## src/rtl/sap_1_pkg.sv

```systemverilog
// Shared constants for the SAP-1 controller-sequencer: opcodes, one-hot T-states and
// control-word bit positions (CP is the MSB, LO the LSB).
package sap_1_pkg;

  localparam int unsigned OPC_W = 4;

  localparam logic [OPC_W-1:0] OP_LDA = 4'b0000;
  localparam logic [OPC_W-1:0] OP_ADD = 4'b0001;
  localparam logic [OPC_W-1:0] OP_SUB = 4'b0010;
  localparam logic [OPC_W-1:0] OP_OUT = 4'b1110;
  localparam logic [OPC_W-1:0] OP_HLT = 4'b1111;

  localparam logic [5:0] T1 = 6'b000001;
  localparam logic [5:0] T2 = 6'b000010;
  localparam logic [5:0] T3 = 6'b000100;
  localparam logic [5:0] T4 = 6'b001000;
  localparam logic [5:0] T5 = 6'b010000;
  localparam logic [5:0] T6 = 6'b100000;

  localparam int unsigned CwW  = 12;
  localparam int unsigned CwCp = 11;
  localparam int unsigned CwEp = 10;
  localparam int unsigned CwLm = 9;
  localparam int unsigned CwCe = 8;
  localparam int unsigned CwLi = 7;
  localparam int unsigned CwEi = 6;
  localparam int unsigned CwLa = 5;
  localparam int unsigned CwEa = 4;
  localparam int unsigned CwSu = 3;
  localparam int unsigned CwEu = 2;
  localparam int unsigned CwLb = 1;
  localparam int unsigned CwLo = 0;

endpackage

```

## src/rtl/sap_1_controller_sequencer_if.sv

```systemverilog
// Control bundle between the SAP-1 sequencer (master) and the datapath (slave).
interface sap_1_controller_sequencer_if;
  import sap_1_pkg::*;

  logic [OPC_W-1:0] opcode;
  logic [5:0]       t_state;
  logic CP, EP, LM, CE, LI, EI, LA, EA, SU, EU, LB, LO, HLT;

  modport master (
    input  opcode,
    output t_state, CP, EP, LM, CE, LI, EI, LA, EA, SU, EU, LB, LO, HLT
  );

  modport slave (
    output opcode,
    input  t_state, CP, EP, LM, CE, LI, EI, LA, EA, SU, EU, LB, LO, HLT
  );

endinterface

```

## src/rtl/sap_1_ring_counter.sv

```systemverilog
// One-hot T-state ring: Clr and restart force T1, hold freezes, otherwise rotates left.
module sap_1_ring_counter
  import sap_1_pkg::*;
(
  input  logic       Clk,
  input  logic       Clr,
  input  logic       hold_i,
  input  logic       restart_i,
  output logic [5:0] state_o
);

  logic [5:0] state_q, state_d;

  always_comb begin
    state_d = {state_q[4:0], state_q[5]};
    if (hold_i) begin
      state_d = state_q;
    end else if (restart_i) begin
      state_d = T1;
    end
  end

  always_ff @(posedge Clk) begin
    if (Clr) begin
      state_q <= T1;
    end else begin
      state_q <= state_d;
    end
  end

  assign state_o = state_q;

endmodule

```

## src/rtl/sap_1_controller_sequencer.sv

```systemverilog
// SAP-1 controller-sequencer: T-state ring plus opcode decode into the control word.
// Define SAP_1_SEQ_SKIP_EN to end short instructions early instead of always using T1-T6.
module sap_1_controller_sequencer
  import sap_1_pkg::*;
(
  input  logic                           Clk,
  input  logic                           Clr,
  sap_1_controller_sequencer_if.master   bus
);

  logic [5:0]     t_q;
  logic           halted_q, halted_d;
  logic           halt_now;
  logic           restart;
  logic [CwW-1:0] cw;

  assign halt_now = (t_q == T4) && (bus.opcode == OP_HLT) && !halted_q;
  assign halted_d = halted_q | halt_now;

  always_ff @(posedge Clk) begin
    if (Clr) begin
      halted_q <= 1'b0;
    end else begin
      halted_q <= halted_d;
    end
  end

`ifdef SAP_1_SEQ_SKIP_EN
  always_comb begin
    restart = 1'b0;
    if (t_q == T5 && bus.opcode == OP_LDA) begin
      restart = 1'b1;
    end else if (t_q == T4) begin
      // OUT and undefined opcodes have nothing to do after T4
      unique case (bus.opcode)
        OP_LDA, OP_ADD, OP_SUB, OP_HLT: restart = 1'b0;
        default:                        restart = 1'b1;
      endcase
    end
  end
`else
  assign restart = 1'b0;
`endif

  sap_1_ring_counter u_ring (
    .Clk       (Clk),
    .Clr       (Clr),
    .hold_i    (halted_d),
    .restart_i (restart),
    .state_o   (t_q)
  );

  always_comb begin
    cw = '0;
    if (!Clr && !halted_q) begin
      case (t_q)
        T1: begin
          cw[CwEp] = 1'b1;
          cw[CwLm] = 1'b1;
        end
        T2: cw[CwCp] = 1'b1;
        T3: begin
          cw[CwCe] = 1'b1;
          cw[CwLi] = 1'b1;
        end
        T4: begin
          case (bus.opcode)
            OP_LDA, OP_ADD, OP_SUB: begin
              cw[CwEi] = 1'b1;
              cw[CwLm] = 1'b1;
            end
            OP_OUT: begin
              cw[CwEa] = 1'b1;
              cw[CwLo] = 1'b1;
            end
            default: ;
          endcase
        end
        T5: begin
          case (bus.opcode)
            OP_LDA: begin
              cw[CwCe] = 1'b1;
              cw[CwLa] = 1'b1;
            end
            OP_ADD, OP_SUB: begin
              cw[CwCe] = 1'b1;
              cw[CwLb] = 1'b1;
            end
            default: ;
          endcase
        end
        T6: begin
          if (bus.opcode == OP_ADD || bus.opcode == OP_SUB) begin
            cw[CwLa] = 1'b1;
            cw[CwEu] = 1'b1;
            cw[CwSu] = (bus.opcode == OP_SUB);
          end
        end
        default: ;
      endcase
    end
  end

  assign bus.t_state = t_q;
  assign bus.CP  = cw[CwCp];
  assign bus.EP  = cw[CwEp];
  assign bus.LM  = cw[CwLm];
  assign bus.CE  = cw[CwCe];
  assign bus.LI  = cw[CwLi];
  assign bus.EI  = cw[CwEi];
  assign bus.LA  = cw[CwLa];
  assign bus.EA  = cw[CwEa];
  assign bus.SU  = cw[CwSu];
  assign bus.EU  = cw[CwEu];
  assign bus.LB  = cw[CwLb];
  assign bus.LO  = cw[CwLo];
  assign bus.HLT = !Clr && halted_d;

endmodule
```

## src/flat_wrapper.sv

```systemverilog
// flat-port wrapper written by rule: the top's interface ports become plain ports
module sap_1_controller_sequencer_flat import sap_1_pkg::*;
  (Clk, Clr, bus_opcode, bus_t_state, bus_CP, bus_EP, bus_LM, bus_CE, bus_LI, bus_EI, bus_LA, bus_EA, bus_SU, bus_EU, bus_LB, bus_LO, bus_HLT);
  sap_1_controller_sequencer_if bus_i ();
  input  logic Clk;
  input  logic Clr;
  input wire logic [$bits(bus_i.opcode)-1:0] bus_opcode;
  output wire logic [$bits(bus_i.t_state)-1:0] bus_t_state;
  output wire logic [$bits(bus_i.CP)-1:0] bus_CP;
  output wire logic [$bits(bus_i.EP)-1:0] bus_EP;
  output wire logic [$bits(bus_i.LM)-1:0] bus_LM;
  output wire logic [$bits(bus_i.CE)-1:0] bus_CE;
  output wire logic [$bits(bus_i.LI)-1:0] bus_LI;
  output wire logic [$bits(bus_i.EI)-1:0] bus_EI;
  output wire logic [$bits(bus_i.LA)-1:0] bus_LA;
  output wire logic [$bits(bus_i.EA)-1:0] bus_EA;
  output wire logic [$bits(bus_i.SU)-1:0] bus_SU;
  output wire logic [$bits(bus_i.EU)-1:0] bus_EU;
  output wire logic [$bits(bus_i.LB)-1:0] bus_LB;
  output wire logic [$bits(bus_i.LO)-1:0] bus_LO;
  output wire logic [$bits(bus_i.HLT)-1:0] bus_HLT;
  assign bus_i.opcode = bus_opcode;
  assign bus_t_state = bus_i.t_state;
  assign bus_CP = bus_i.CP;
  assign bus_EP = bus_i.EP;
  assign bus_LM = bus_i.LM;
  assign bus_CE = bus_i.CE;
  assign bus_LI = bus_i.LI;
  assign bus_EI = bus_i.EI;
  assign bus_LA = bus_i.LA;
  assign bus_EA = bus_i.EA;
  assign bus_SU = bus_i.SU;
  assign bus_EU = bus_i.EU;
  assign bus_LB = bus_i.LB;
  assign bus_LO = bus_i.LO;
  assign bus_HLT = bus_i.HLT;
  sap_1_controller_sequencer u_core (.Clk(Clk), .Clr(Clr), .bus(bus_i));
endmodule
```

## config.mk

```make
export PLATFORM = asap7
export DESIGN_NAME = sap_1_controller_sequencer_flat
export DESIGN_NICKNAME = d
export VERILOG_FILES = /design/src/rtl/sap_1_pkg.sv /design/src/rtl/sap_1_controller_sequencer_if.sv /design/src/rtl/sap_1_ring_counter.sv /design/src/rtl/sap_1_controller_sequencer.sv /design/src/flat_wrapper.sv
export SDC_FILE = /design/constraint.sdc
export NUM_CORES = 1
export LEC_CHECK = 0
export BUFFER_PORTS_ARGS = -buffer_cell BUFx4_ASAP7_75t_R
export CORE_MARGIN = 1.2
export CORE_UTILIZATION = 38
export CORNER = WC
export DETAILED_ROUTE_END_ITERATION = 12
export PLACE_DENSITY_LB_ADDON = 0.25
export SLEW_MARGIN = 10
export SYNTH_ARGS = -nofsm -noshare
export SYNTH_HDL_FRONTEND = slang
export SYNTH_SLANG_ARGS = --single-unit
```

## constraint.sdc

```tcl
# times in ps, capacitances in fF
create_clock -name Clk -period 480 [get_ports Clk]
set_clock_uncertainty 15 [all_clocks]
set_input_delay 48 -clock Clk [delete_from_list [all_inputs] [get_ports Clk]]
set_output_delay 48 -clock Clk [all_outputs]
set_load 2 [all_outputs]
```

# Word-level counts from Yosys, hierarchy flattened
# Index checks and enable logic that the tools add are counted.
[totals] register_bits=7 out_inout_bits=19 elab_cells=40 memories=0 latchBits=0 inputBits=6 ram_bits=0 mem_bits_ro=0
[classes] reduce_logical=10 n_div=0 mul=0 n_addsub=0 shifts=0 muxes=17 order_cmp=0 eq_ne=10 bitwise=1
[op_table] cell="two-way mux 12 bit" count=1
[op_table] cell="two-way mux 1 bit" count=11
[op_table] cell="equality test 4 bit, second input constant" count=2
[op_table] cell="equality test 6 x 1 -> 1 bit, second input constant" count=1
[op_table] cell="equality test 6 x 2 -> 1 bit, second input constant" count=1
[op_table] cell="equality test 6 x 3 -> 1 bit, second input constant" count=1
[op_table] cell="equality test 6 x 4 -> 1 bit, second input constant" count=1
[op_table] cell="equality test 6 x 5 -> 1 bit, second input constant" count=1
[op_table] cell="equality test 6 bit, second input constant" count=1
[op_table] cell="case mux 1 bit (2 select lines)" count=3
[op_table] cell="equality test 4 x 1 -> 1 bit, second input constant" count=1
[op_table] cell="equality test 4 x 2 -> 1 bit, second input constant" count=1
[op_table] cell="logical AND 1 bit" count=4
[op_table] cell="zero test 4 bit" count=1
[op_table] cell="two-way mux 2 bit" count=2
[op_table] cell="OR reduction 3 bit" count=1
[op_table] cell="zero test 1 bit" count=2
[op_table] cell="OR reduction 2 bit" count=1
[op_table] cell="logical OR 1 bit" count=1
[op_table] cell="OR 1 bit" count=1

# Logic depth before layout (Yosys ltp)
# Gate-level depths: netlist of the first run.
[depth] word_depth=5 ltp_mapped=5 depth_no_buf=4

# Modules after synthesis
# Synthesis of the first run repeated with hierarchy kept, for this count alone.
[hier_totals] cells_unflattened=87 area_unflattened_um2=9.200
[by_module_without_submodules] mod="sap_1_controller_sequencer" instances=1 cells_per_inst=54 area_per_inst_um2=4.972 seq_area_each_um2=0.292
[by_module_without_submodules] mod="sap_1_ring_counter" instances=1 cells_per_inst=33 area_per_inst_um2=4.228 seq_area_each_um2=1.750

# Least setup slack after synthesis of the first run
# No wires, ideal clock.
[synth_path] path_kind="register to output" from="register u_core.u_ring.state_q[0], in the netlist u_core.u_ring.state_o[0]" to="output bus_LO" t_required_ps=417.0 path_stages_with_launch=5 path_buffers=1 setup_slack_ps=94.1 arrival_ps=322.9 cell_sequence="DFFHQNx1 > AND4x1 > AND5x1 > AND3x1 > BUFx2"
[synth_via] elab_chain_len=3
[synth_rtl] element="from (decl)" line_no="sap_1_ring_counter.sv:12" rtl="logic [5:0] state_q, state_d;"
[synth_rtl] element="from (signal assigned)" line_no="sap_1_ring_counter.sv:27" rtl="state_q <= state_d;"
[synth_rtl] element="equality test 6 x 4 -> 1 bit" line_no="sap_1_controller_sequencer.sv:56" rtl="case (t_q)"
[synth_rtl] element="two-way mux 1 bit" line_no="sap_1_controller_sequencer.sv:56"
[synth_rtl] element="two-way mux 12 bit" line_no="sap_1_controller_sequencer.sv:55" rtl="if (!Clr && !halted_q) begin"
[synth_rtl] element="to (decl)" line_no="flat_wrapper.sv:20" rtl="output wire logic [$bits(bus_i.LO)-1:0] bus_LO;"
# Every way passes these cells.

# Worst setup path in the final report of the first run
[layout_path] from="register u_core.u_ring.state_q[1], in the netlist u_core.u_ring.state_o[1]" to="output bus_HLT"
[layout_via] elab_chain_len=5
[layout_rtl] element="equality test 6 x 4 -> 1 bit" line_no="sap_1_controller_sequencer.sv:17" rtl="assign halt_now = (t_q == T4) && (bus.opcode == OP_HLT) && !halted_q;"
[layout_rtl] element="logical AND 1 bit (2 in a row)" line_no="sap_1_controller_sequencer.sv:17"
[layout_rtl] element="OR 1 bit" line_no="sap_1_controller_sequencer.sv:18" rtl="assign halted_d = halted_q | halt_now;"
[layout_rtl] element="logical AND 1 bit" line_no="sap_1_controller_sequencer.sv:117" rtl="assign bus.HLT = !Clr && halted_d;"
[layout_rtl] element="to (decl)" line_no="flat_wrapper.sv:21" rtl="output wire logic [$bits(bus_i.HLT)-1:0] bus_HLT;"
# Every way passes these cells.

==> run_results.csv, run 1 <==
group,metric,value,unit
synthesis,syn-num-nets,81,
critical_path,path_max_fanout,4,
synthesis,yosysSeqAreaShare,24.9,%
synthesis,synthArstFlopShare,0,%
layout,post-route-cell-area,11.9,um^2
sta,fmax,2180,MHz
global_route,grt_max_degree,9,
global_route,grt_pass1_wl,339,um
synthesis,yosysTopAreaCellShare,24.9,%
floorplanning,die_x,7.04,um
run_status,status,"finished clean",
critical_path,cp_top_family,"simple AND/OR/NAND/NOR gates",
clock_network,cts_max_level,1,
floorplanning,core_area,19.8,um^2
sta,setup_viol,0,
floorplanning,fp-row-count,16,
place,gp_congestion,0.468,
layout,fin_util,60.1,%
power_and_ir_drop,ir_drop,0.000887,V
route,post_drt_wl_per_cell,1.46,um
sta,setup_ws,22.1,ps
clock_network,cts_root_buf,"BUFx2",
place,portBuffers,24,
floorplanning,dieArea,49.6,um^2
layout,multiInputGateArea,5.29,um^2
place,dp_slack,86.8,ps
layout,antenna_cells,0,
critical_path,crit_required,417,ps
global_route,grt_pass1_vias,770,
layout,n_fill_cell,123,
synthesis,ys_warn_count,1,
sta,rsz0062_at_grt,"no",
critical_path,cp-start-kind,"flip-flop",
sta,finalHoldViolCount,0,
clock_network,numClockSinks,7,
global_route,grt_usage,5.26,%
hold_path,hold_path_class,"in -> reg",
global_route,grt_overflow,0,
route,vias_per_cell,5.82,
clock_network,clkTransAtPathRegs,24,ps
critical_path,critPathKind,"reg -> out",
synthesis,synthDistinctLibCells,20,
layout,seqCellArea,2.04,um^2
sta,period_needed,458,ps
critical_path,critical_path.max_stage_delay,92,ps
sta,period_share,95.4,%
place,dp_hpwl,170,um
layout,drive_gt1_share,51.0,%
synthesis,synth_top_area_cell,"DFFHQNx1",
sta,max_slew_margin,70.3,%
power_and_ir_drop,p_leak,196,nW
sta,worst_pin_slew,95.1,ps
critical_path,endpoint_kind,"primary output",
route,drt-pass1-iter-count,2,
synthesis,ys_ff_latch,7,
route,drtAntennaViolNets,0,
synthesis,netlist_top_cells_area,"DFFHQNx1, AND4x1, AND2x2",
floorplanning,start_util,41.3,%
synthesis,ys.flop_type,"DFFHQNx1",
synthesis,synth_common_cells,"INVx1, AND2x2, AND4x1, DFFHQNx1",
synthesis,synth.avg_cell_area,0.109,um^2
critical_path,arrival,395,ps
route,drc,0,
synthesis,syn_area,8.19,um^2
layout,finalNetCount,111,
clock_network,cts_tree,"built",
sta,fin_tns_setup,0,ps
clock_network,clock_latency,55,ps
route,drt-initial-drc-count,12,
place,placed_area,11.6,um^2
synthesis,synth.most_common_cell,"INVx1",
route,wirelength,198,um
layout,areaGrowthSynthToFinish,45.6,%
power_and_ir_drop,power.density,2950,nW/um^2
critical_path,path_cells,"AND4x1 > AND5x1 > AO21x1 > AND2x2 > BUFx4",
job,maxCapViolations,0,
clock_network,clockBufferDepth,2,
floorplanning,die_y,7.04,um
sta,final_max_slew_viol_count,0,
critical_path,cp_slowest_cell,"DFFHQNx1",
clock_network,post-cts-setup-buffers,0,
floorplanning,io_pins,25,
route,dr_total_vias,792,
critical_path,path_buf_inv,1,
clock_network,cts-buffers-inserted,3,
synthesis,synth_cells,75,
flip-flops by register name, summed over array words and instances (netlist names):
name	flops
u_core.u_ring.state_o	6
u_core.halted_q	1
layout by cell type (no fill, tap or decap):
master     n
AO211x2    1
AND3x1     4
OA21x2     4
DFFHQNx1   7
INVx1     11
NOR3x1     1
BUFx4     24
OR2x2      2
AO21x1     2
AND5x1     4
AOI211x1   1
OA211x2    3
NAND2x1    3
OAI21x1    1
NOR2x1     4
OR4x1      1
BUFx2     10
AND4x1     9
AND2x2     9
OR3x1      3
per-layer routing:
metal  part of all wire (%)  global-route usage (%)  vias to the layer above  wire (um)
M1                        -                       -                      323          -
M2                       39                    11.5                      393         78
M3                       43                    9.32                       64         85
M4                       12                    2.17                       12         23
M5                      5.6                    2.91                        0         11
M6                        0                       0                        0          0
M7                        0                       0                        -          0
tightest hold or removal path: stages:
cell and delay [ps]:
BUFx2 19, BUFx4 33, OAI21x1 13
stage by stage:
stage                     hold slack (ps)   power, W  instances
after floorplan                      27.2  0.0000205         75
after global placement               61.6  0.0000239        131
after detailed placement             61.6  0.0000239        131
after CTS                            21.7  0.0000353        136
after global routing                 20.4  0.0000364        136
final                                22.2  0.0000352        136
timing repair:
| item | in CTS | in global routing |
|---|---|---|
| endpoints found under the hold margin | 1 | 0 |
| gates resized for setup | 0 | 0 |
| hold buffers | 1 | 0 |
| setup endpoints to repair | 0 | 0 |
cell type report:
| type | count | share of cell area, % |
|---|---|---|
| inverters | 11 | 4.03 |
| well taps | 32 | 7.82 |
| repair buffers | 30 | 24.2 |
| clock buffers | 4 | 2.44 |
| multi-input cells | 52 | 44.4 |
| flip-flops and latches | 7 | 17.1 |
power breakdown:
part,switching [W],internal [W],total (W),leakage [nW]
combinational,0.00000428,0.00000455,0.00000900,174
clock,0.00000506,0.00000652,0.0000116,3.77
sequential,0.000000454,0.0000141,0.0000146,18.5
cell families after synthesis:
logic type / Yosys count / share of synthesized area (%)
DFF: 7 / 24.9
buffers and inverters: 16 / 10.5
and+or+nand+nor: 40 / 46.8
AOI/OAI and AO/OA: 12 / 17.8
path summary, 6_finish.rpt:
path / cells past startpoint / slack (ps) / end / start
max: 5 / 22 / bus_HLT / u_core.u_ring.state_o[1]
min: 3 / 22 / u_core.u_ring.state_o[4] / Clr
max reg2reg: 4 / 120 / u_core.u_ring.state_o[3] / u_core.u_ring.state_o[1]
min reg2reg: 2 / 110 / u_core.u_ring.state_o[4] / u_core.u_ring.state_o[3]
(Power assumes the default switching activity.)
==> inputs of run 2 (changes only) <==
--- a/constraint.sdc
+++ b/constraint.sdc
@@ -4,3 +4,3 @@
 set_input_delay 48 -clock Clk [delete_from_list [all_inputs] [get_ports Clk]]
 set_output_delay 48 -clock Clk [all_outputs]
-set_load 2 [all_outputs]
+set_load 5 [all_outputs]
==> run 2 against run 1 <==
Compared with the run above:
- maximum frequency fell by 1.0%
- combinational power rose by 11%
- count of clock-buffer cells in the layout did not move
- final area did not move
- clock power barely moved
- cell count did not move
- via count rose by 1.1%
- non-clock buffer count did not move
- routed wire length rose by 1.5%
- die area did not move
- core utilization did not move
- largest power group unchanged
==> run_results.csv, run 2 (synthesized netlist as in run 1, its figures left out) <==
group,metric,value,unit
run_status,status,"finished clean",
floorplanning,fp-row-count,16,
job,maxCapViolations,0,
critical_path,path_max_fanout,4,
route,drtAntennaViolNets,0,
sta,final_max_slew_viol_count,0,
global_route,grt_overflow,0,
power_and_ir_drop,switchingPower,0.0000108,W
place,gp_congestion,0.468,
floorplanning,dieArea,49.6,um^2
floorplanning,die_x,7.04,um
place,portBuffers,24,
sta,finalHoldViolCount,0,
hold_path,hold_path_class,"in -> reg",
power_and_ir_drop,pwr-share-seq,40.3,%
sta,holdWs,22.5,ps
sta,worst_pin_slew,96.0,ps
clock_network,clock_latency,55,ps
floorplanning,core_area,19.8,um^2
layout,largest_reg_flops,6,
sta,fmax,2160,MHz
sta,setup_viol,0,
route,drt-pass1-iter-count,2,
critical_path,arrival,400,ps
clock_network,cts_max_level,1,
clock_network,numClockSinks,7,
power_and_ir_drop,pwr-share-comb,27.7,%
layout,seqCellArea,2.04,um^2
power_and_ir_drop,internal-power,0.0000252,W
sta,rsz0062_at_grt,"no",
floorplanning,start_util,41.3,%
layout,final_common_cell,"BUFx4",
power_and_ir_drop,p_leak,196,nW
global_route,grt_usage,5.26,%
route,vias_per_cell,5.89,
critical_path,critPathKind,"reg -> out",
route,drt-initial-drc-count,4,
layout,multiInputGateArea,5.29,um^2
layout,finalNetCount,111,
global_route,grt_pass1_vias,763,
route,dr_total_vias,801,
layout,drive_gt1_share,51.0,%
sta,period_share,96.4,%
power_and_ir_drop,pwr-share-clk,32.0,%
clock_network,cts_root_buf,"BUFx2",
layout,n_fill_cell,129,
sta,max_slew_margin,70.0,%
layout,post-route-cell-area,11.9,um^2
sta,period_needed,463,ps
floorplanning,die_y,7.04,um
route,post_drt_wl_per_cell,1.48,um
clock_network,cts_tree,"built",
layout,areaGrowthSynthToFinish,45.6,%
sta,fin_tns_setup,0,ps
power_and_ir_drop,swShare,29.8,%
clock_network,ctsResizeCount,0,
layout,final_cell_mix,"BUFx4, INVx1, BUFx2",
route,wirelength,201,um
power_and_ir_drop,power.density,3040,nW/um^2
place,placed_area,11.6,um^2
clock_network,clockBufferDepth,2,
clock_network,cts-buffers-inserted,3,
clock_network,clkTransAtPathRegs,24,ps
critical_path,cp-start-kind,"flip-flop",
layout,antenna_cells,0,
route,drc,0,
floorplanning,io_pins,25,
global_route,grt_max_degree,9,
critical_path,crit_required,417,ps
critical_path,endpoint_kind,"primary output",
global_route,grt_pass1_wl,339,um
power_and_ir_drop,ir_drop,0.000884,V
place,dp_hpwl,170,um
run 2: what timing repair did:
item / in CTS / in global routing
setup buffers: 0 / 0
hold endpoints to repair: 1 / 0
hold buffers: 1 / 0
run 2: final timing paths:
path / slack, ps / start / endpoint / depth (start not counted)
hold / removal: 23 / Clr / u_core.u_ring.state_o[4] / 3
setup / recovery: 17 / u_core.u_ring.state_o[1] / bus_HLT / 5
hold reg to reg: 110 / u_core.u_ring.state_o[3] / u_core.u_ring.state_o[4] / 2
setup reg to reg: 122 / u_core.u_ring.state_o[1] / u_core.u_ring.state_o[3] / 4
run 2: cell type report:
type / count / share of cell area (%)
tap: 32 / 7.82
timing repair buffer: 30 / 24.2
multi-input combinational: 52 / 44.4
inverter: 11 / 4.03
sequential: 7 / 17.1
clock buffer: 4 / 2.44
run 2: metrics by stage:
| stage | setup WS, ps | power [W] | util [%] | std cells |
|---|---|---|---|---|
| 5_1_grt | 1.38 | 0.0000375 | 60.1 | 136 |
| 6_report | 17.4 | 0.0000362 | 60.1 | 136 |
| 4_1_cts | 17.4 | 0.0000363 | 60.1 | 136 |
| 3_3_place_gp | 84.0 | 0.0000249 | 58.3 | 131 |
| 3_5_place_dp | 81.9 | 0.0000249 | 58.3 | 131 |
| 2_1_floorplan | 45.8 | 0.0000215 | - | 75 |
run 2: metal layers:
metal	vias up	global-route usage (%)	wire [um]
M2	407	11.2	81
M6	0	0	0
M5	0	2.91	12
M7	-	0	0
M4	12	2.25	21
M3	59	9.51	86
M1	323	-	-
run 2: critical path: stages (launching register included):
cell and delay [ps]:
DFFHQNx1 91, AND4x1 64, AND5x1 78, AO21x1 40
AND2x2 31, BUFx4 41
run 2: power groups by stage:
stage                     sequential (W)  clock [W]  combinational (W)
final                          0.0000146  0.0000116          0.0000100
after global routing           0.0000146  0.0000123          0.0000105
after CTS                      0.0000146  0.0000117          0.0000100
after detailed placement       0.0000150          0         0.00000991
after global placement         0.0000150          0         0.00000985
after floorplan                0.0000152          0         0.00000626
